<file path="config.mk">
export PLATFORM = ihp-sg13g2
export DESIGN_NAME = shake_xof_top_flat
export DESIGN_NICKNAME = d
export VERILOG_FILES = /design/src/rtl/keccak_pkg.sv /design/src/rtl/shake_xof_if.sv /design/src/rtl/shake_out_gearbox.sv /design/src/rtl/shake_xof_top.sv /design/src/flat_wrapper.sv
export SDC_FILE = /design/constraint.sdc
export NUM_CORES = 1
export LEC_CHECK = 0
export BUFFER_PORTS_ARGS = -buffer_cell sg13g2_buf_2
export CAP_MARGIN = 20
export CORE_MARGIN = 22
export CORE_UTILIZATION = 50
export CTS_CLUSTER_SIZE = 4
export DETAILED_ROUTE_END_ITERATION = 8
export GPL_ROUTABILITY_DRIVEN = 0
export PLACE_DENSITY = 0.78
export REMOVE_ABC_BUFFERS = 1
export SLEW_MARGIN = 10
export SYNTH_ARGS = -nofsm -noshare
export SYNTH_HDL_FRONTEND = slang
export SYNTH_HIERARCHICAL = 1
export SYNTH_SLANG_ARGS = --single-unit
</file>
<file path="constraint.sdc">
create_clock -name clk -period 2.1 [get_ports clk]
set_input_delay 0.42 -clock clk [delete_from_list [all_inputs] [get_ports clk]]
set_output_delay 0.42 -clock clk [all_outputs]
set_load 0.01 [all_outputs]
</file>
<file path="src/rtl/keccak_pkg.sv">
// keccak_pkg: shared constants for the SHAKE/keccak wrapper family.
// Holds the run-controller state encodings (2-bit, legacy-compatible values)
// and the default core data width.
package keccak_pkg;

  localparam int unsigned CORE_W_DEF = 32;

  localparam logic [1:0] ST_IDLE  = 2'd0;
  localparam logic [1:0] ST_RUN   = 2'd1;
  localparam logic [1:0] ST_STOP  = 2'd2;
  localparam logic [1:0] ST_DRAIN = 2'd3;

endpackage

</file>
<file path="src/rtl/shake_xof_if.sv">
// shake_xof_if: host-side bus of the SHAKE XOF wrapper.
// Groups the run command, the message input stream and the digest output stream.
//   cmd_valid/cmd_ready/cmd_out_bits : run request with output length in bits
//   s_valid/s_ready/s_data           : message words towards the core
//   m_valid/m_ready/m_data/m_last    : packed digest words
// modport slave  : the wrapper side
// modport master : the host/DMA side
interface shake_xof_if
  import keccak_pkg::*;
#(
  parameter int unsigned CORE_W = CORE_W_DEF,
  parameter int unsigned OUT_W  = 2 * CORE_W_DEF,
  parameter int unsigned LEN_W  = 16
) ();

  logic              cmd_valid;
  logic              cmd_ready;
  logic [LEN_W-1:0]  cmd_out_bits;
  logic              s_valid;
  logic              s_ready;
  logic [CORE_W-1:0] s_data;
  logic              m_valid;
  logic              m_ready;
  logic [OUT_W-1:0]  m_data;
  logic              m_last;

  modport slave (
    input  cmd_valid, cmd_out_bits, s_valid, s_data, m_ready,
    output cmd_ready, s_ready, m_valid, m_data, m_last
  );

  modport master (
    output cmd_valid, cmd_out_bits, s_valid, s_data, m_ready,
    input  cmd_ready, s_ready, m_valid, m_data, m_last
  );

endinterface

</file>
<file path="src/rtl/shake_out_gearbox.sv">
// shake_out_gearbox: packs RATIO core words into one OUT_W digest word.
// First accepted core word lands in the LSBs. The completing word is loaded
// into the output register in the same cycle it arrives, so packing of the
// next word overlaps with emission of the current one.
// Ports:
//   clk, rst         clock, synchronous active-high reset
//   clr              drop any partial pack (outside RUN)
//   in_valid/in_data accepted core word
//   in_last          word being completed is the final digest word
//   tail_bits        cmd_out_bits mod OUT_W, used for final-word masking
//   m_ready          downstream ready
//   m_valid/m_data/m_last  registered digest word
//   load             pulse when a digest word is completed
// Build option: OUTPUT_MASK_EN zeroes final-word bits above tail_bits
// (no masking when tail_bits == 0); otherwise the final word is raw.
module shake_out_gearbox
  import keccak_pkg::*;
#(
  parameter int unsigned CORE_W = CORE_W_DEF,
  parameter int unsigned RATIO  = 2,
  parameter int unsigned LEN_W  = 16,
  parameter int unsigned OUT_W  = RATIO * CORE_W
) (
  input  logic              clk,
  input  logic              rst,
  input  logic              clr,
  input  logic              in_valid,
  input  logic [CORE_W-1:0] in_data,
  input  logic              in_last,
  input  logic [LEN_W-1:0]  tail_bits,
  input  logic              m_ready,
  output logic              m_valid,
  output logic [OUT_W-1:0]  m_data,
  output logic              m_last,
  output logic              load
);

  localparam int unsigned PCNT_W = (RATIO > 1) ? $clog2(RATIO) : 1;

  logic [PCNT_W-1:0] pcnt;
  logic [OUT_W-1:0]  pack;
  logic [OUT_W-1:0]  full;
  logic [OUT_W-1:0]  word_mask;

  // Current pack contents with the arriving word dropped into its slot.
  always_comb begin
    full = pack;
    full[pcnt*CORE_W +: CORE_W] = in_data;
  end

  assign load = in_valid && (pcnt == PCNT_W'(RATIO - 1));

`ifdef OUTPUT_MASK_EN
  always_comb begin
    word_mask = '1;
    if (in_last && (tail_bits != '0))
      word_mask = ~({OUT_W{1'b1}} << tail_bits);
  end
`else
  logic unused_tail;
  assign unused_tail = ^tail_bits;
  assign word_mask   = '1;
`endif

  always_ff @(posedge clk) begin
    if (rst) begin
      pcnt    <= '0;
      pack    <= '0;
      m_valid <= 1'b0;
      m_data  <= '0;
      m_last  <= 1'b0;
    end else begin
      if (clr) begin
        pcnt <= '0;
      end else if (in_valid) begin
        pack <= full;
        pcnt <= load ? '0 : pcnt + 1'b1;
      end
      if (load) begin
        m_valid <= 1'b1;
        m_data  <= full & word_mask;
        m_last  <= in_last;
      end else if (m_ready) begin
        m_valid <= 1'b0;
      end
    end
  end

endmodule

</file>
<file path="src/rtl/shake_xof_top.sv">
// shake_xof_top: run controller around one keccak core.
// Passes the message stream straight to the core, packs core output words
// into OUT_W = RATIO*CORE_W digest words, counts requested output words and
// ends each run itself through core_force_done / core_force_done_ack.
// Ports:
//   clk, rst            clock, synchronous active-high reset
//   bus                 shake_xof_if.slave: cmd_*, s_*, m_* streams
//   busy                controller not idle
//   core_din_*          message stream to the core
//   core_dout_*         output stream from the core
//   core_force_done     stop request to the core (held in STOP)
//   core_force_done_ack core acknowledge of the stop request
// Build option: OUTPUT_MASK_EN masks the final digest word to the requested
// bit length (see shake_out_gearbox).
module shake_xof_top
  import keccak_pkg::*;
#(
  parameter int unsigned CORE_W = CORE_W_DEF,
  parameter int unsigned RATIO  = 2,
  parameter int unsigned LEN_W  = 16
) (
  input  logic              clk,
  input  logic              rst,
  shake_xof_if.slave        bus,
  output logic              busy,
  output logic              core_din_valid,
  input  logic              core_din_ready,
  output logic [CORE_W-1:0] core_din,
  input  logic              core_dout_valid,
  output logic              core_dout_ready,
  input  logic [CORE_W-1:0] core_dout,
  output logic              core_force_done,
  input  logic              core_force_done_ack
);

  localparam int unsigned OUT_W    = RATIO * CORE_W;
  localparam int unsigned OUT_SH   = $clog2(OUT_W);
  localparam bit          OUT_POW2 = ((OUT_W & (OUT_W - 1)) == 0);

  logic [1:0]       state;
  logic [LEN_W-1:0] out_words;
  logic [LEN_W-1:0] word_cnt;
  logic [LEN_W-1:0] tail_bits;
  logic [LEN_W-1:0] cmd_words;
  logic [LEN_W-1:0] cmd_tail;
  logic [LEN_W:0]   bits_up;
  logic             run;
  logic             in_fire;
  logic             last_word;
  logic             load;
  logic             m_valid;
  logic             m_last;
  logic [OUT_W-1:0] m_data;

  // ceil(cmd_out_bits / OUT_W); one extra bit keeps the round-up from wrapping.
  always_comb begin
    bits_up = {1'b0, bus.cmd_out_bits} + (LEN_W+1)'(OUT_W - 1);
    if (OUT_POW2)
      cmd_words = LEN_W'(bits_up >> OUT_SH);
    else
      cmd_words = LEN_W'(bits_up / (LEN_W+1)'(OUT_W));
    cmd_tail = LEN_W'(bus.cmd_out_bits % OUT_W);
  end

  always_ff @(posedge clk) begin
    if (rst) begin
      state     <= ST_IDLE;
      out_words <= '0;
      word_cnt  <= '0;
      tail_bits <= '0;
    end else begin
      case (state)
        ST_IDLE: begin
          if (bus.cmd_valid) begin
            out_words <= cmd_words;
            tail_bits <= cmd_tail;
            word_cnt  <= '0;
            state     <= (cmd_words == '0) ? ST_STOP : ST_RUN;
          end
        end
        ST_RUN: begin
          if (load)
            word_cnt <= word_cnt + 1'b1;
          if (m_valid && bus.m_ready && m_last)
            state <= ST_STOP;
        end
        ST_STOP: begin
          if (core_force_done_ack)
            state <= ST_DRAIN;
        end
        ST_DRAIN: begin
          if (!core_force_done_ack)
            state <= ST_IDLE;
        end
        default: state <= ST_IDLE;
      endcase
    end
  end

  always_comb begin
    run             = (state == ST_RUN);
    bus.cmd_ready   = (state == ST_IDLE);
    busy            = (state != ST_IDLE);
    core_din_valid  = run && bus.s_valid;
    bus.s_ready     = run && core_din_ready;
    core_din        = bus.s_data;
    core_force_done = (state == ST_STOP);
    case (state)
      ST_RUN:            core_dout_ready = !m_valid || bus.m_ready;
      ST_STOP, ST_DRAIN: core_dout_ready = 1'b1;
      default:           core_dout_ready = 1'b0;
    endcase
    last_word = (word_cnt == out_words - 1'b1);
    // Once every requested word is loaded, further core words are dropped.
    in_fire   = run && core_dout_valid && core_dout_ready && (word_cnt != out_words);
  end

  shake_out_gearbox #(
    .CORE_W (CORE_W),
    .RATIO  (RATIO),
    .LEN_W  (LEN_W),
    .OUT_W  (OUT_W)
  ) u_gearbox (
    .clk       (clk),
    .rst       (rst),
    .clr       (!run),
    .in_valid  (in_fire),
    .in_data   (core_dout),
    .in_last   (last_word),
    .tail_bits (tail_bits),
    .m_ready   (bus.m_ready),
    .m_valid   (m_valid),
    .m_data    (m_data),
    .m_last    (m_last),
    .load      (load)
  );

  assign bus.m_valid = m_valid;
  assign bus.m_data  = m_data;
  assign bus.m_last  = m_last;

endmodule

</file>
<file path="src/flat_wrapper.sv">
// flat-port wrapper written by rule: the top's interface ports become plain ports
module shake_xof_top_flat import keccak_pkg::*;
#(
  parameter int unsigned CORE_W = CORE_W_DEF,
  parameter int unsigned RATIO  = 2,
  parameter int unsigned LEN_W  = 16
)
  (clk, rst, busy, core_din_valid, core_din_ready, core_din, core_dout_valid, core_dout_ready, core_dout, core_force_done, core_force_done_ack, bus_cmd_valid, bus_cmd_out_bits, bus_s_valid, bus_s_data, bus_m_ready, bus_cmd_ready, bus_s_ready, bus_m_valid, bus_m_data, bus_m_last);
  shake_xof_if #(.CORE_W(CORE_W), .OUT_W((RATIO * CORE_W)), .LEN_W(LEN_W)) bus_i ();
  input  logic clk;
  input  logic rst;
  output logic busy;
  output logic core_din_valid;
  input  logic core_din_ready;
  output logic [CORE_W-1:0] core_din;
  input  logic core_dout_valid;
  output logic core_dout_ready;
  input  logic [CORE_W-1:0] core_dout;
  output logic core_force_done;
  input  logic core_force_done_ack;
  input wire logic [$bits(bus_i.cmd_valid)-1:0] bus_cmd_valid;
  input wire logic [$bits(bus_i.cmd_out_bits)-1:0] bus_cmd_out_bits;
  input wire logic [$bits(bus_i.s_valid)-1:0] bus_s_valid;
  input wire logic [$bits(bus_i.s_data)-1:0] bus_s_data;
  input wire logic [$bits(bus_i.m_ready)-1:0] bus_m_ready;
  output wire logic [$bits(bus_i.cmd_ready)-1:0] bus_cmd_ready;
  output wire logic [$bits(bus_i.s_ready)-1:0] bus_s_ready;
  output wire logic [$bits(bus_i.m_valid)-1:0] bus_m_valid;
  output wire logic [$bits(bus_i.m_data)-1:0] bus_m_data;
  output wire logic [$bits(bus_i.m_last)-1:0] bus_m_last;
  assign bus_i.cmd_valid = bus_cmd_valid;
  assign bus_i.cmd_out_bits = bus_cmd_out_bits;
  assign bus_i.s_valid = bus_s_valid;
  assign bus_i.s_data = bus_s_data;
  assign bus_i.m_ready = bus_m_ready;
  assign bus_cmd_ready = bus_i.cmd_ready;
  assign bus_s_ready = bus_i.s_ready;
  assign bus_m_valid = bus_i.m_valid;
  assign bus_m_data = bus_i.m_data;
  assign bus_m_last = bus_i.m_last;
  shake_xof_top #(.CORE_W(CORE_W), .RATIO(RATIO), .LEN_W(LEN_W)) u_core (.clk(clk), .rst(rst), .bus(bus_i), .busy(busy), .core_din_valid(core_din_valid), .core_din_ready(core_din_ready), .core_din(core_din), .core_dout_valid(core_dout_valid), .core_dout_ready(core_dout_ready), .core_dout(core_dout), .core_force_done(core_force_done), .core_force_done_ack(core_force_done_ack));
endmodule
</file>
Yosys cells after proc, flatten, opt, wreduce, memory -nomap -nowiden

Index checks and enable logic that the tools add are counted.
W data, S select, Z words.

Muxes and demuxes: 14
Shift operators: 2
Reductions and logical operators: 21
Add/subtract/negate cells: 5
Eq/ne operators: 10
Bitwise gates (word level): 1

Operators with widths:

| kind                       | count |
|---|---|
| $bwmux W64                 | 1 |
| $shift A32 B34 Y64 const A | 1 |
| $shiftx A32 B34 Y64        | 1 |
| $neg A6 Y34                | 1 |
| $mux W16                   | 2 |
| $pmux W16 S2               | 1 |
| $add A16 B6 Y17 const B    | 1 |
| $add A16 B1 Y16 const B    | 1 |
| $eq A16 B16 Y1             | 1 |
| $logic_not A16 Y1          | 1 |
| $ne A16 B11 Y1             | 1 |
| $sub A11 B1 Y12 const B    | 1 |
| $mux W2                    | 5 |
| $logic_and A1 B1 Y1        | 8 |
| $ne A2 B2 Y1 const B       | 4 |
| $pmux W2 S4                | 1 |
| $reduce_bool A2 Y1         | 3 |
| $eq A2 B2 Y1 const B       | 2 |
| $reduce_and A2 Y1          | 2 |
| $reduce_and A4 Y1          | 1 |
| $reduce_or A2 Y1           | 2 |
| $mux W1                    | 3 |
| $reduce_and A3 Y1          | 1 |
| $eq A2 B1 Y1 const B       | 1 |
| 7 further kinds            | 7 |

Register bits after elaboration: 160
Output and inout bits: 104
Input bits: 88

Logic depth before layout (Yosys ltp)

Gate-level depths: netlist (run 1).

Depth in word-level cells: 8
Depth in mapped cells: 15
Gate-level depth less buffers: 12

Cells and area by module

Netlist (run 1), hierarchy kept.

By module, submodules not included:

| module            | area an instance (um^2) | cells an instance | instances |
|---|---|---|---|
| shake_out_gearbox | 7967.0                  | 433               | 1 |
| shake_xof_top     | 4396.2                  | 312               | 1 |

Worst setup path before layout (run 1)

OpenSTA, ideal clock, no wires.

Path type: register to register
Start point: register u_core.word_cnt[6]
End point: register u_core.word_cnt[12]
Arrival time: 1661 ps
Data required time: 1974 ps
Setup time: 126 ps
Stages on the path, launching flop included: 15
Setup slack: 313 ps
Path through: dfrbpq_1 xor2_1 nor4_1 nand4_1 nor3_1 nor2_1 nand2_2 inv_2 buf_1 mux2_1 and3_1 buf_8 and4_1 a21oi_2 nor3_2

Word-level cells in the longest chain between the ends: 5

Ends and longest elaborated chain:

| item                        | line                    | source |
|---|---|---|
| start, declared             | shake_xof_top.sv:42     | `logic [LEN_W-1:0] word_cnt;` |
| start signal, assigned      | shake_xof_top.sv:83     | `word_cnt <= word_cnt + 1'b1;` |
| $ne A16 B11 Y1              | shake_xof_top.sv:115    | `in_fire = run && core_dout_valid && core_dout_ready && (word_cnt != out_words);` |
| $logic_and A1 B1 Y1         | shake_xof_top.sv:115    |  |
| named net u_core.in_fire    | shake_xof_top.sv:48     | `logic in_fire;` |
| $logic_and A1 B1 Y1         | shake_out_gearbox.sv:51 | `assign load = in_valid && (pcnt == PCNT_W'(RATIO - 1));` |
| named net u_core.load       | shake_xof_top.sv:50     | `logic load;` |
| $ne A2 B2 Y1 (no line)      | n/a                     |  |
| $reduce_and A3 Y1 (no line) | n/a                     |  |

The timed path passes the listed nets, and every way through them passes these cells. The select of a mux whose other input is x is not followed.
A chain may end at the register's enable or synchronous reset.

Worst setup path after layout (run 1)

Start point: register u_core.word_cnt[6]
End point: register u_core.u_gearbox.m_data[41]

Word-level cells in the longest chain between the ends: 3

Ends and longest elaborated chain:

| item                     | line                    | source |
|---|---|---|
| $ne A16 B11 Y1           | shake_xof_top.sv:115    |  |
| $logic_and A1 B1 Y1      | shake_xof_top.sv:115    |  |
| named net u_core.in_fire | shake_xof_top.sv:48     |  |
| $logic_and A1 B1 Y1      | shake_out_gearbox.sv:51 |  |
| end signal, assigned     | shake_out_gearbox.sv:81 | `m_data <= full & word_mask;` |
| end, declared            | shake_out_gearbox.sv:33 | `output logic [OUT_W-1:0] m_data,` |

The timed path passes the listed nets, and every way through them passes these cells.

==> results summary, run 1 <==
The clock input transition at the sequential cells of the worst setup and hold paths came out at 0.02 ns. The filler cell count is 1171. Summing all multi-input logic gate instances after layout gives 4868 um^2. The fmax came out at 523.8 MHz. The final worst-path setup slack came out at 0.1910 ns. The number of top-level pins came out at 192. The net switching power figure came out at 1.102 mW. Relative to the synthesized area, the layout overhead comes to 28.05%.

Of the total power, the share spent switching nets is 0.1611. The number of cells on the worst hold path came out at 3. The max-cap check violation count came out at 0. The part of the power in the clock network is 0.461. The area of the die came out at 39360 um^2. Before CTS, the worst setup slack after placement is 0.2498 ns.

The shortest period the worst path allows came out at 1.909 ns. The number of max-fanout violations in the final report is 1. The TritonCTS clock tree is done. The final worst-path cycle share came out at 0.9090. The run finished, with violations left. The total negative setup slack is 0 ns. The total number of tap cells came out at 0. The top cell types in the final layout, fill and taps aside, are 143 x nand2_1, 131 x buf_2, 128 x dfrbpq_1, 128 x tiehi, 82 x a21oi_1. The fraction of power consumed by combinational cells is 0.046. The number of DRC violations after detailed routing is 0. The region available for standard cell placement spans 23300 um^2. Hold repair after CTS inserted 0 buffers. The mean cell area of the mapped netlist is 16.56 um^2. In this run the power density over the cells is 448.4 nW/um^2.

The final layout net count came out at 1095. The final count of pins violating max slew came out at 0. The chip width is 198.4 um. In this run the number of H-tree levels came out at 5.

The data arrival time of the critical path is 2.14 ns. The number of global-route vias before repair came out at 5834. The placed instances occupy a cell area of 13760 um^2. For this configuration, the core starts out at a cell density of 0.5117. The mean routed wirelength per cell came out at 25.01 um. The hold violation total from the final report came out at 0.

The signal on the critical path passes through xor2_1 > nor4_1 > nand4_1 > nor3_1 > nor2_1 > nand2_2 > buf_2 > buf_1 > buf_1 > nand2_1 > a21oi_1. The number of buffers between clock root and the deepest sink came out at 3. The number of port buffers is 127.

The layout cell share with drive strength beyond 1 is 0.1900. The worst slew margin relative to its limit is 0.8911. The violation count after the first detailed-route iteration came out at 222.

The library cell used most frequently in the layout, excluding fill and tap cells, is nand2_1. The sum of overflow across all layers after global routing is 0. The initial antenna violation count came out at 0. The static leakage is 595.5 nW.

Measured along the y axis, the die boundary spans 198.4 um. The post-route worst hold slack is 0.2304 ns. The sink count of the clock tree came out at 128. The number of endpoints failing setup at the final stage came out at 0. Across the VDD grid, the largest voltage drop is 10330 uV. The first global-routing pass estimated 38.34 mm of wire. The worst-path maximum fanout is 8. The critical path in this run is classified as reg2reg. The sequential cell area came out at 6271 um^2. For the worst flop-to-flop path, the logic depth is 11. The clock skew came out at 0.004714 ns. Entering global routing, the biggest net connects 17 pins.

The number of warnings printed during yosys synthesis is 5. The worst hold path belongs to the class in2reg. The largest single stage delay on the critical path is 0.23 ns. The number of diodes added for antenna fixing is 0. The slowest stage of the critical path is the dfrbpq_1 cell. The via-per-instance ratio is 5.469. STA classifies the critical path startpoint as a flip-flop. The internal power is 5.742 mW.

Data on the critical path is required at its endpoint by 2.34 ns. The total standard cell area after synthesis came out at 11920 um^2. The portion of total power attributed to sequential cells is 0.493.

In the global route stage, overall resource usage came out at 0.08588. The area of all placed cells without fillers is 15260 um^2. The worst setup path is captured at a flip-flop. The power after layout is 6.845 mW. The routed via count is 5496. The routed design has 25.14 mm of wire.

Setup repair after global routing left no endpoint under its margin. The HPWL after detailed placement came out at 19.05 mm. The number of routed nets with antenna violations is 0. The final reports fail on max-fanout violations. For the pin with the worst max-slew slack, the measured transition is 0.2731 ns. After technology mapping, the gate count stands at 720.

The total number of placement rows came out at 40. The number of CTS-inserted buffers came out at 49. The number of optimization iterations in the first detailed-route pass came out at 4. The insertion delay to the later sink of the worst-skew pair came out at 0.37 ns. In this design, the critical path's most frequently occurring cell is buf_1. The tree is rooted in a buf_8.
-- cell type report --
type	instances	area share
Timing Repair Buffer	185	0.1051
Tie cell	128	0.06086
Clock buffer	49	0.09854
Multi-Input combinational cell	499	0.3189
Inverter	16	0.005824
Sequential cell	128	0.4108
-- layer usage --
layer	track usage	vias up	routed length (um)
Metal1	-	2891	-
Metal4	0.001247	24	570
Metal2	0.2150	2463	13500
Metal3	0.1310	118	10690
Metal5	0.005332	-	380
-- flip-flops by register name, summed over array words and instances, names as in the netlist --
name / count
u_core/word_cnt: 16
u_core/u_gearbox/pack: 32
u_core/u_gearbox/m_data: 64
u_core/out_words: 11
u_core/state: 2
u_core/u_gearbox/m_valid: 1
u_core/u_gearbox/pcnt: 1
u_core/u_gearbox/m_last: 1
-- power groups by stage --
| stage | registers, mW | clock network (mW) | logic (mW) |
|---|---|---|---|
| finish | 3.38 | 3.16 | 0.313 |
| global route | 3.38 | 3.32 | 0.346 |
| CTS | 3.38 | 3.18 | 0.308 |
| detailed placement | 3.40 | 0 | 0.305 |
| global placement | 3.40 | 0 | 0.302 |
| floorplan | 3.39 | 0 | 0.180 |
-- timing repair --
item / 4_1_cts / 5_1_grt
resized for setup: 0 / 1
setup buffers: 0 / 0
setup endpoints to repair: 0 / 1
-- critical path: cells and delay by family (launching register included) --
kind            cells  cell delay, ns
compound gates      1            0.09
xor+xnor            1            0.16
buf+inv             3            0.56
flops               1            0.23
simple gates        6            0.73
-- through the flow --
stage	instances	utilization
final	1005	0.6552
after detailed placement	956	0.5906
after CTS	1005	0.6551
after global placement	956	0.5906
after floorplan	771	-
after global routing	1005	0.6552
-- path summary, 6_finish.rpt --
check	from	endpoint	slack, ns
worst min register to register	u_core/u_gearbox/pack[15]$_SDFFE_PP0P_	u_core/u_gearbox/m_data[15]$_SDFFE_PP0P_	0.29
worst max register to register	u_core/word_cnt[6]$_SDFFE_PP0P_	u_core/u_gearbox/m_data[41]$_SDFFE_PP0P_	0.19
worst max-delay path	u_core/word_cnt[6]$_SDFFE_PP0P_	u_core/u_gearbox/m_data[41]$_SDFFE_PP0P_	0.19
worst min-delay path	core_dout[10]	u_core/u_gearbox/m_data[42]$_SDFFE_PP0P_	0.23
Power figures use the tool's default switching activity.
==> run 2, diff against run 1 <==
--- a/config.mk
+++ b/config.mk
@@ -8,11 +8,11 @@
 export BUFFER_PORTS_ARGS = -buffer_cell sg13g2_buf_2
 export CAP_MARGIN = 20
 export CORE_MARGIN = 22
-export CORE_UTILIZATION = 50
+export CORE_UTILIZATION = 25
 export CTS_CLUSTER_SIZE = 4
 export DETAILED_ROUTE_END_ITERATION = 8
 export GPL_ROUTABILITY_DRIVEN = 0
-export PLACE_DENSITY = 0.78
+export PLACE_DENSITY = 0.43
 export REMOVE_ABC_BUFFERS = 1
 export SLEW_MARGIN = 10
 export SYNTH_ARGS = -nofsm -noshare
==> run 2 against run 1 <==
The flow still finishes with violations (max-fanout violations); largest power group unchanged; via count fell by 2.4%; die area rose by 75%; maximum frequency fell by 1.0%; sequential cell count did not move; combinational power barely moved; non-clock buffer count rose by 12; global-route usage fell by 3.3 points; critical path depth rose by 1; final area rose by 0.74%; worst setup slack got worse by 0.020 ns; clock power barely moved; critical endpoint is now u_core/word_cnt[11]$_SDFFE_PP0P_; highest routed layer unchanged.
==> results summary, run 2 (synthesis gave the netlist of run 1 again) <==
The run finished, with violations left. The final reports fail on max-fanout violations. The number of endpoints failing setup at the final stage is 0. The largest net degree at the start of global routing came out at 17. Clock skew on the completed layout was measured at 0.004588 ns. The global routing usage summed across all routing layers came out at 0.05292. The signal on the critical path passes through xor2_1 > nor4_1 > nand4_1 > nor3_1 > nor2_1 > nand2_2 > inv_2 > mux2_1 > and3_1 > and4_1 > xnor2_1 > nor2_1. The register name with the most flops is u_core/u_gearbox/m_data. The final count of pins violating max slew came out at 0. The utilization after layout is 0.3275. TritonCTS built the clock tree. The sum of overflow across all layers after global routing came out at 0. The critical setup path kind is reg2reg. The transition time at the pin with the least slew margin came out at 0.2706 ns. The worst supply voltage drop on vdd came out at 8704 uV. The area of all placed cells without fillers is 15380 um^2. In this run the most critical hold path is launched from core_dout[1]. The insertion delay to the later sink of the worst-skew pair came out at 0.36 ns.

The number of CTS-inserted buffers came out at 49. The number of diodes added for antenna fixing came out at 0. The number of buffers between clock root and the deepest sink is 3. The sum of buffers and inverters on the critical path is 1. The mean routed wirelength per cell is 26.48 um.

The global-route wire length before repair came out at 41.47 mm. The via-per-instance ratio is 5.273. The worst slew margin relative to its limit is 0.8921. After legalization and detailed placement, the total HPWL measured 21.12 mm. The placed standard-cell area came out at 13860 um^2. The number of global-route vias before repair came out at 5930. The fmax is 518.4 MHz. The worst register-to-register path ends at u_core/word_cnt[11]$_SDFFE_PP0P_.

The clock input transition at the sequential cells of the worst setup and hold paths is 0.02 ns. The post-route Metal2 wirelength is 14.24 mm. The number of max-fanout violations in the final report was 1. The effective utilization at floorplan came out at 0.2539. The maximum cell stage delay along the critical path came out at 0.23 ns. The worst-path cell with the longest stage delay is dfrbpq_1. Registers take 6271 um^2. The most critical setup path has its startpoint at u_core/word_cnt[6]$_SDFFE_PP0P_. The critical path runs through a total of 12 cells. The number of buffers inserted by hold repair at cts came out at 0. The number of top-level pins is 192. STA classifies the critical path endpoint as a flip-flop. In this run the critical register-to-register path is launched from u_core/word_cnt[6]$_SDFFE_PP0P_. In this run the clock root is driven by a buf_8. The design received a total of 0 well taps at floorplan. For this run, the detailed router's first-pass iteration total came to 4.

The number of DRC violations after detailed routing came out at 0. The die height came out at 262.4 um. In the layout the commonest cells are 143 x nand2_1, 131 x buf_2, 128 x dfrbpq_1, 128 x tiehi, 82 x a21oi_1. The final instance count without filler cells came out at 1017. The filler cell count is 3133. In the final layout, the multi-input gates occupy 4868 um^2.

The wire length on Metal4 came out at 108 um. The initial antenna violation count came out at 0. The routed via count came out at 5363.

The post-route worst hold slack came out at 0.2339 ns. On the critical path the largest part of the delay comes from simple AND/OR/NAND/NOR gates. In this run the static leakage power is 2043 nW.

Among the stages of the critical path, the cell type that occurs most often is nor2_1. The area of the die is 68840 um^2. Of the cells placed in the final design, the portion with a size suffix greater than 1 is 0.1888. The net count of the finished layout is 1107. Setup repair after global routing left no endpoint under its margin. Including well taps, the total number of placed cells is 967. The shortest period the worst path allows came out at 1.929 ns.

The total power divided by cell area is 446.7 nW/um^2. The area of the core region is 46950 um^2. In the finished design, the share of the clock period the worst path needs comes to 0.9185. The worst setup path is launched from a flip-flop. The H-tree was split into 5 levels. The violation count after the first detailed-route iteration is 229. In this run the worst path has a maximum fanout of 8.

The largest registers in the layout are u_core/u_gearbox/m_data (64), u_core/u_gearbox/pack (32), u_core/word_cnt (16). The data arrival time of the critical path came out at 2.16 ns. The register with the most flip-flops in the layout has 64 of them. Leaving out fill and tap cells, the most frequent cell in the layout is nand2_1. The total number of placement rows is 57. Once detail routing completed, the nets flagged for antenna violations numbered 0. The detailed-route wire length came out at 26.93 mm.

Following the worst setup path forward leads to its endpoint at u_core/word_cnt[11]$_SDFFE_PP0P_. Measured in cells, the most critical reg-to-reg path has a length of 12. The max-cap check violation count came out at 0.

Counting instances, the worst hold path has a depth of 3. The number of port buffers is 127. The length of routed Metal3 wiring is 12.39 mm. The growth of design area from synthesis to finish came out at 29.00%. The setup slack of the most critical reg-to-reg path came out at 0.17 ns. The chip width is 262.4 um.

The hold violation total from the final report came to 0. The min-delay analysis places its worst path in the category in2reg. Counting every sink on the clock net gives 128. At the worst endpoint, the required time is 2.33 ns.
## run 2: changes by cell type in the layout (fill, tap and decap cells not counted), sizes merged
cell,change
buf,+12
## run 2: how the worst min path moves through the flow
stage / endpoint
after floorplan: u_core/u_gearbox/m_data[0]$_SDFFE_PP0P_
after global placement: u_core/u_gearbox/m_data[9]$_SDFFE_PP0P_
after detailed placement: u_core/u_gearbox/m_data[19]$_SDFFE_PP0P_
after CTS: u_core/u_gearbox/m_data[33]$_SDFFE_PP0P_
after global routing: u_core/u_gearbox/m_data[63]$_SDFFE_PP0P_
final: u_core/u_gearbox/m_data[33]$_SDFFE_PP0P_
## run 2: tightest hold or removal path: stages
cell     delay (ns)
buf_2          0.06
nand2_1        0.03
a21oi_1        0.05
## run 2: stage by stage
step	setup TNS, ns	power (mW)	setup slack (ns)
2_1_floorplan	-6.955	3.574	-0.5801
3_3_place_gp	0	3.716	0.1837
3_5_place_dp	-0.01144	3.715	-0.007769
4_1_cts	0	6.922	0.1416
5_1_grt	0	7.094	0.006961
6_report	0	6.869	0.1712
## run 2: metal layers
metal	share of wire	track usage	vias up
Metal1	-	-	2931
Metal5	0.0071	0.001506	-
Metal3	0.46	0.08993	30
Metal2	0.53	0.1232	2386
Metal4	0.0040	0	16
## run 2: where the power goes
group          internal, mW  switching [mW]
Sequential             3.35          0.0211
Clock                  2.25           0.926
Combinational         0.138           0.177
Total                  5.74            1.12
## run 2: cell type report
| type | instances | area share |
|---|---|---|
| sequential | 128 | 0.4078 |
| multi-input combinational | 499 | 0.3166 |
| timing repair buffer | 197 | 0.1116 |
| clock buffer | 49 | 0.09782 |
| tie | 128 | 0.06041 |
| inverter | 16 | 0.005782 |
## run 2: timing repair
action	CTS	global route
endpoints found under the setup margin	8	16
pin swaps	0	0
cloned	0	0
setup buffers	1	0
gates resized for setup	0	3
==> run 3, diff against run 2 <==
--- a/config.mk
+++ b/config.mk
@@ -9,7 +9,7 @@
 export CAP_MARGIN = 20
 export CORE_MARGIN = 22
 export CORE_UTILIZATION = 25
-export CTS_CLUSTER_SIZE = 4
+export CTS_CLUSTER_SIZE = 7
 export DETAILED_ROUTE_END_ITERATION = 8
 export GPL_ROUTABILITY_DRIVEN = 0
 export PLACE_DENSITY = 0.43
==> constraint.sdc (replaced) <==
create_clock -name clk -period 2.25 [get_ports clk]
set_input_delay 0.45 -clock clk [delete_from_list [all_inputs] [get_ports clk]]
set_output_delay 0.45 -clock clk [all_outputs]
set_load 0.01 [all_outputs]
==> run 3 against run 2 <==
The run still ends with max-fanout violations unresolved; clock-buffer cell count stayed put; clock skew is 0.0017 ns higher; critical path depth is 1 higher; core utilization is 0.26 points lower; worst setup slack better by 0.053 ns; hold slack better by 0.026 ns; sequential share of layout area is 0.33 points higher; register-to-register slack better by 0.05 ns; total power is 6.6% lower; global-route usage is 0.068 points lower.
==> results summary, run 3 (synthesis gave the netlist of run 1 again) <==
The startpoint kind of the worst setup timing path is a flip-flop. After the first detailed-routing iteration, the DRC count stood at 155. The critical setup path kind is reg2reg.

The static leakage is 2045 nW. Setup repair after global routing left no endpoint under its margin. After the flow finishes, the layout carries non-filler instances totaling 1007. The shortest period the worst path allows came out at 2.026 ns. The number of diodes added for antenna fixing is 0.

The net switching power figure is 1.058 mW. The HPWL after detailed placement is 20.87 mm. The number of gates given a new drive strength after cts is 0. The run finished, with violations left. The sink count of the clock tree came out at 128.

In this run the clock root is driven by a buf_8. The number of top-level pins came out at 192. The final count of pins violating max slew came out at 0. The detailed-route wire length is 26.40 mm. The chip width is 262.4 um. The transition time at the pin with the least slew margin is 0.2871 ns.

The layout cell share with drive strength beyond 1 came out at 0.1867. The register name with the most flops is u_core/u_gearbox/m_data. The via-per-instance ratio is 5.231. In the final design database the tool counted 1097 nets.

The clock input transition at the sequential cells of the worst setup and hold paths is 0.02 ns. Dividing the final minimum period by the clock period gives 0.9005. The mean routed wirelength per cell is 26.22 um. The first global-routing pass estimated 40.69 mm of wire. The part of the power in the clock network is 0.464. The number of buffers inserted by hold repair at cts came out at 0. The Metal3 global-route usage is 0.08489. The number of cells on the worst hold path came out at 3. The internal power is 5.357 mW. The hold violation total from the final report came to 0.

In this run the standard cell core region covers 46950 um^2. The utilization after layout is 0.3249. The number of CTS-inserted buffers came out at 49. The die height came out at 262.4 um.

In the global route stage, overall resource usage came out at 0.05224. The H-tree depth is 5. The min-delay analysis places its worst path in the category in2reg. The clock skew is 0.006293 ns.

Buffers added to address setup during post-CTS repair amount to 0. The effective utilization at floorplan came out at 0.2539. The fraction of power consumed by combinational cells is 0.045. The portion of total power attributed to sequential cells is 0.491.

The area of the die came out at 68840 um^2. Counting along the longest clock path gives a buffer depth of 3. The number of global-route vias before repair is 5800. TritonCTS built the clock tree. The final reports fail on max-fanout violations. The total number of tap cells came out at 0. The worst hold path begins at core_dout[16]. Compared with the post-synthesis result, the final layout area differs by 27.96%. The initial antenna violation count is 0.

The number of cells on the worst reg-to-reg path is 13. The fmax is 493.5 MHz. The worst supply voltage drop on vdd is 5256 uV. The total number of placement rows is 57.

The filler cell count is 3162. The worst setup path is captured at a flip-flop. The flip-flop count of the largest register after layout came out at 64. The largest registers in the layout are u_core/u_gearbox/m_data (64), u_core/u_gearbox/pack (32), u_core/word_cnt (16). The endpoint identified for the worst register-to-register timing path is u_core/word_cnt[6]$_SDFFE_PP0P_. The insertion delay to the later sink of the worst-skew pair is 0.37 ns.

The worst-path maximum fanout is 7. The Metal4 capacity usage during global routing came out at 0. In this run the critical register-to-register path is launched from u_core/word_cnt[6]$_SDFFE_PP0P_. The number of routed nets with antenna violations is 0. The routed via count came out at 5268. The count of buffers added on input and output ports is 127. The setup slack of the most critical reg-to-reg path is 0.22 ns.

After global routing, the most crowded layer is Metal2. The fraction of Metal2 tracks used by global routing is 0.1260. The cell count after placement is 958. The number of max-fanout violations in the final report came out at 1. The data arrival time of the critical path came out at 2.27 ns. The library cells used most frequently in the layout, excluding fill and tap cells, are 143 x nand2_1, 130 x buf_2, 128 x dfrbpq_1, 128 x tiehi, 82 x a21oi_1. The worst pin sits at a relative slew slack of 0.8855. The number of optimization iterations in the first detailed-route pass is 4.

The switching part of the total power is 0.1648. The destination of the worst hold path is u_core/u_gearbox/m_data[48]$_SDFFE_PP0P_. Setup violations remaining at the end of the flow were counted as 0. The critical path required time is 2.49 ns. The commonest non-fill, non-tap cell in the layout is nand2_1. The max-cap check violation count came out at 0. The largest net degree at the start of global routing is 17. The total power divided by cell area came out at 420.7 nW/um^2. In the routed design, unresolved DRC markers number 0. Global routing finished with a remaining overflow of 0.
run 3: worst max-delay path: stages, from the launching register on:
cell      delay (ns)
dfrbpq_1        0.23
xor2_1          0.17
nor4_1          0.21
nand4_1         0.16
nor3_1          0.20
nor2_1          0.12
nand2_2         0.11
inv_2           0.06
mux2_1          0.13
and3_1          0.12
buf_1           0.15
nand3_1         0.08
xor2_1          0.11
nor2_1          0.04
run 3: layout make-up:
class | count | area, um^2 | share of cell area
clock buffer | 49 | 1504 | 0.09861
inverter | 16 | 88.91 | 0.005828
multi-input combinational | 499 | 4868 | 0.3191
sequential | 128 | 6271 | 0.4111
tie | 128 | 929.0 | 0.06090
timing repair buffer | 187 | 1593 | 0.1044
run 3: metrics by stage:
step	setup slack [ns]	instance area (um^2)	TNS [ns]	total power, mW	hold WS (ns)
after global placement	0.2652	13750	0	3.466	0.2808
final	0.2238	15250	0	6.417	0.2604
after CTS	0.2240	15250	0	6.478	0.2230
after global routing	0.02201	15250	0	6.634	0.2218
after detailed placement	0.2418	13750	0	3.466	0.2825
after floorplan	-0.4569	12160	-4.985	3.336	0.2644
run 3: routing by layer:
| layer | up-vias | wire length [um] |
|---|---|---|
| Metal5 | - | 342 |
| Metal4 | 24 | 106 |
| Metal3 | 40 | 11590 |
| Metal2 | 2302 | 14370 |
| Metal1 | 2902 | - |
run 3: power by group through the flow:
| stage | clock network [mW] | registers, mW | logic (mW) |
|---|---|---|---|
| after floorplan | 0 | 3.17 | 0.168 |
| after global placement | 0 | 3.18 | 0.291 |
| after detailed placement | 0 | 3.18 | 0.290 |
| after CTS | 3.04 | 3.15 | 0.292 |
| after global routing | 3.15 | 3.15 | 0.326 |
| final | 2.98 | 3.15 | 0.288 |
run 3: worst max path at each step:
stage | endpoint | depth (start not counted) | slack [ns] | from
floorplan | u_core/word_cnt[12]$_SDFFE_PP0P_ | 10 | -0.46 | bus_m_ready
global placement | u_core/u_gearbox/pack[31]$_SDFFE_PP0P_ | 9 | 0.27 | u_core/word_cnt[6]$_SDFFE_PP0P_
detailed placement | u_core/word_cnt[7]$_SDFFE_PP0P_ | 12 | 0.24 | bus_m_ready
CTS | u_core/word_cnt[6]$_SDFFE_PP0P_ | 13 | 0.22 | u_core/word_cnt[6]$_SDFFE_PP0P_
global route | u_core/word_cnt[6]$_SDFFE_PP0P_ | 13 | 0.02 | u_core/word_cnt[6]$_SDFFE_PP0P_
finish | u_core/word_cnt[6]$_SDFFE_PP0P_ | 13 | 0.22 | u_core/word_cnt[6]$_SDFFE_PP0P_
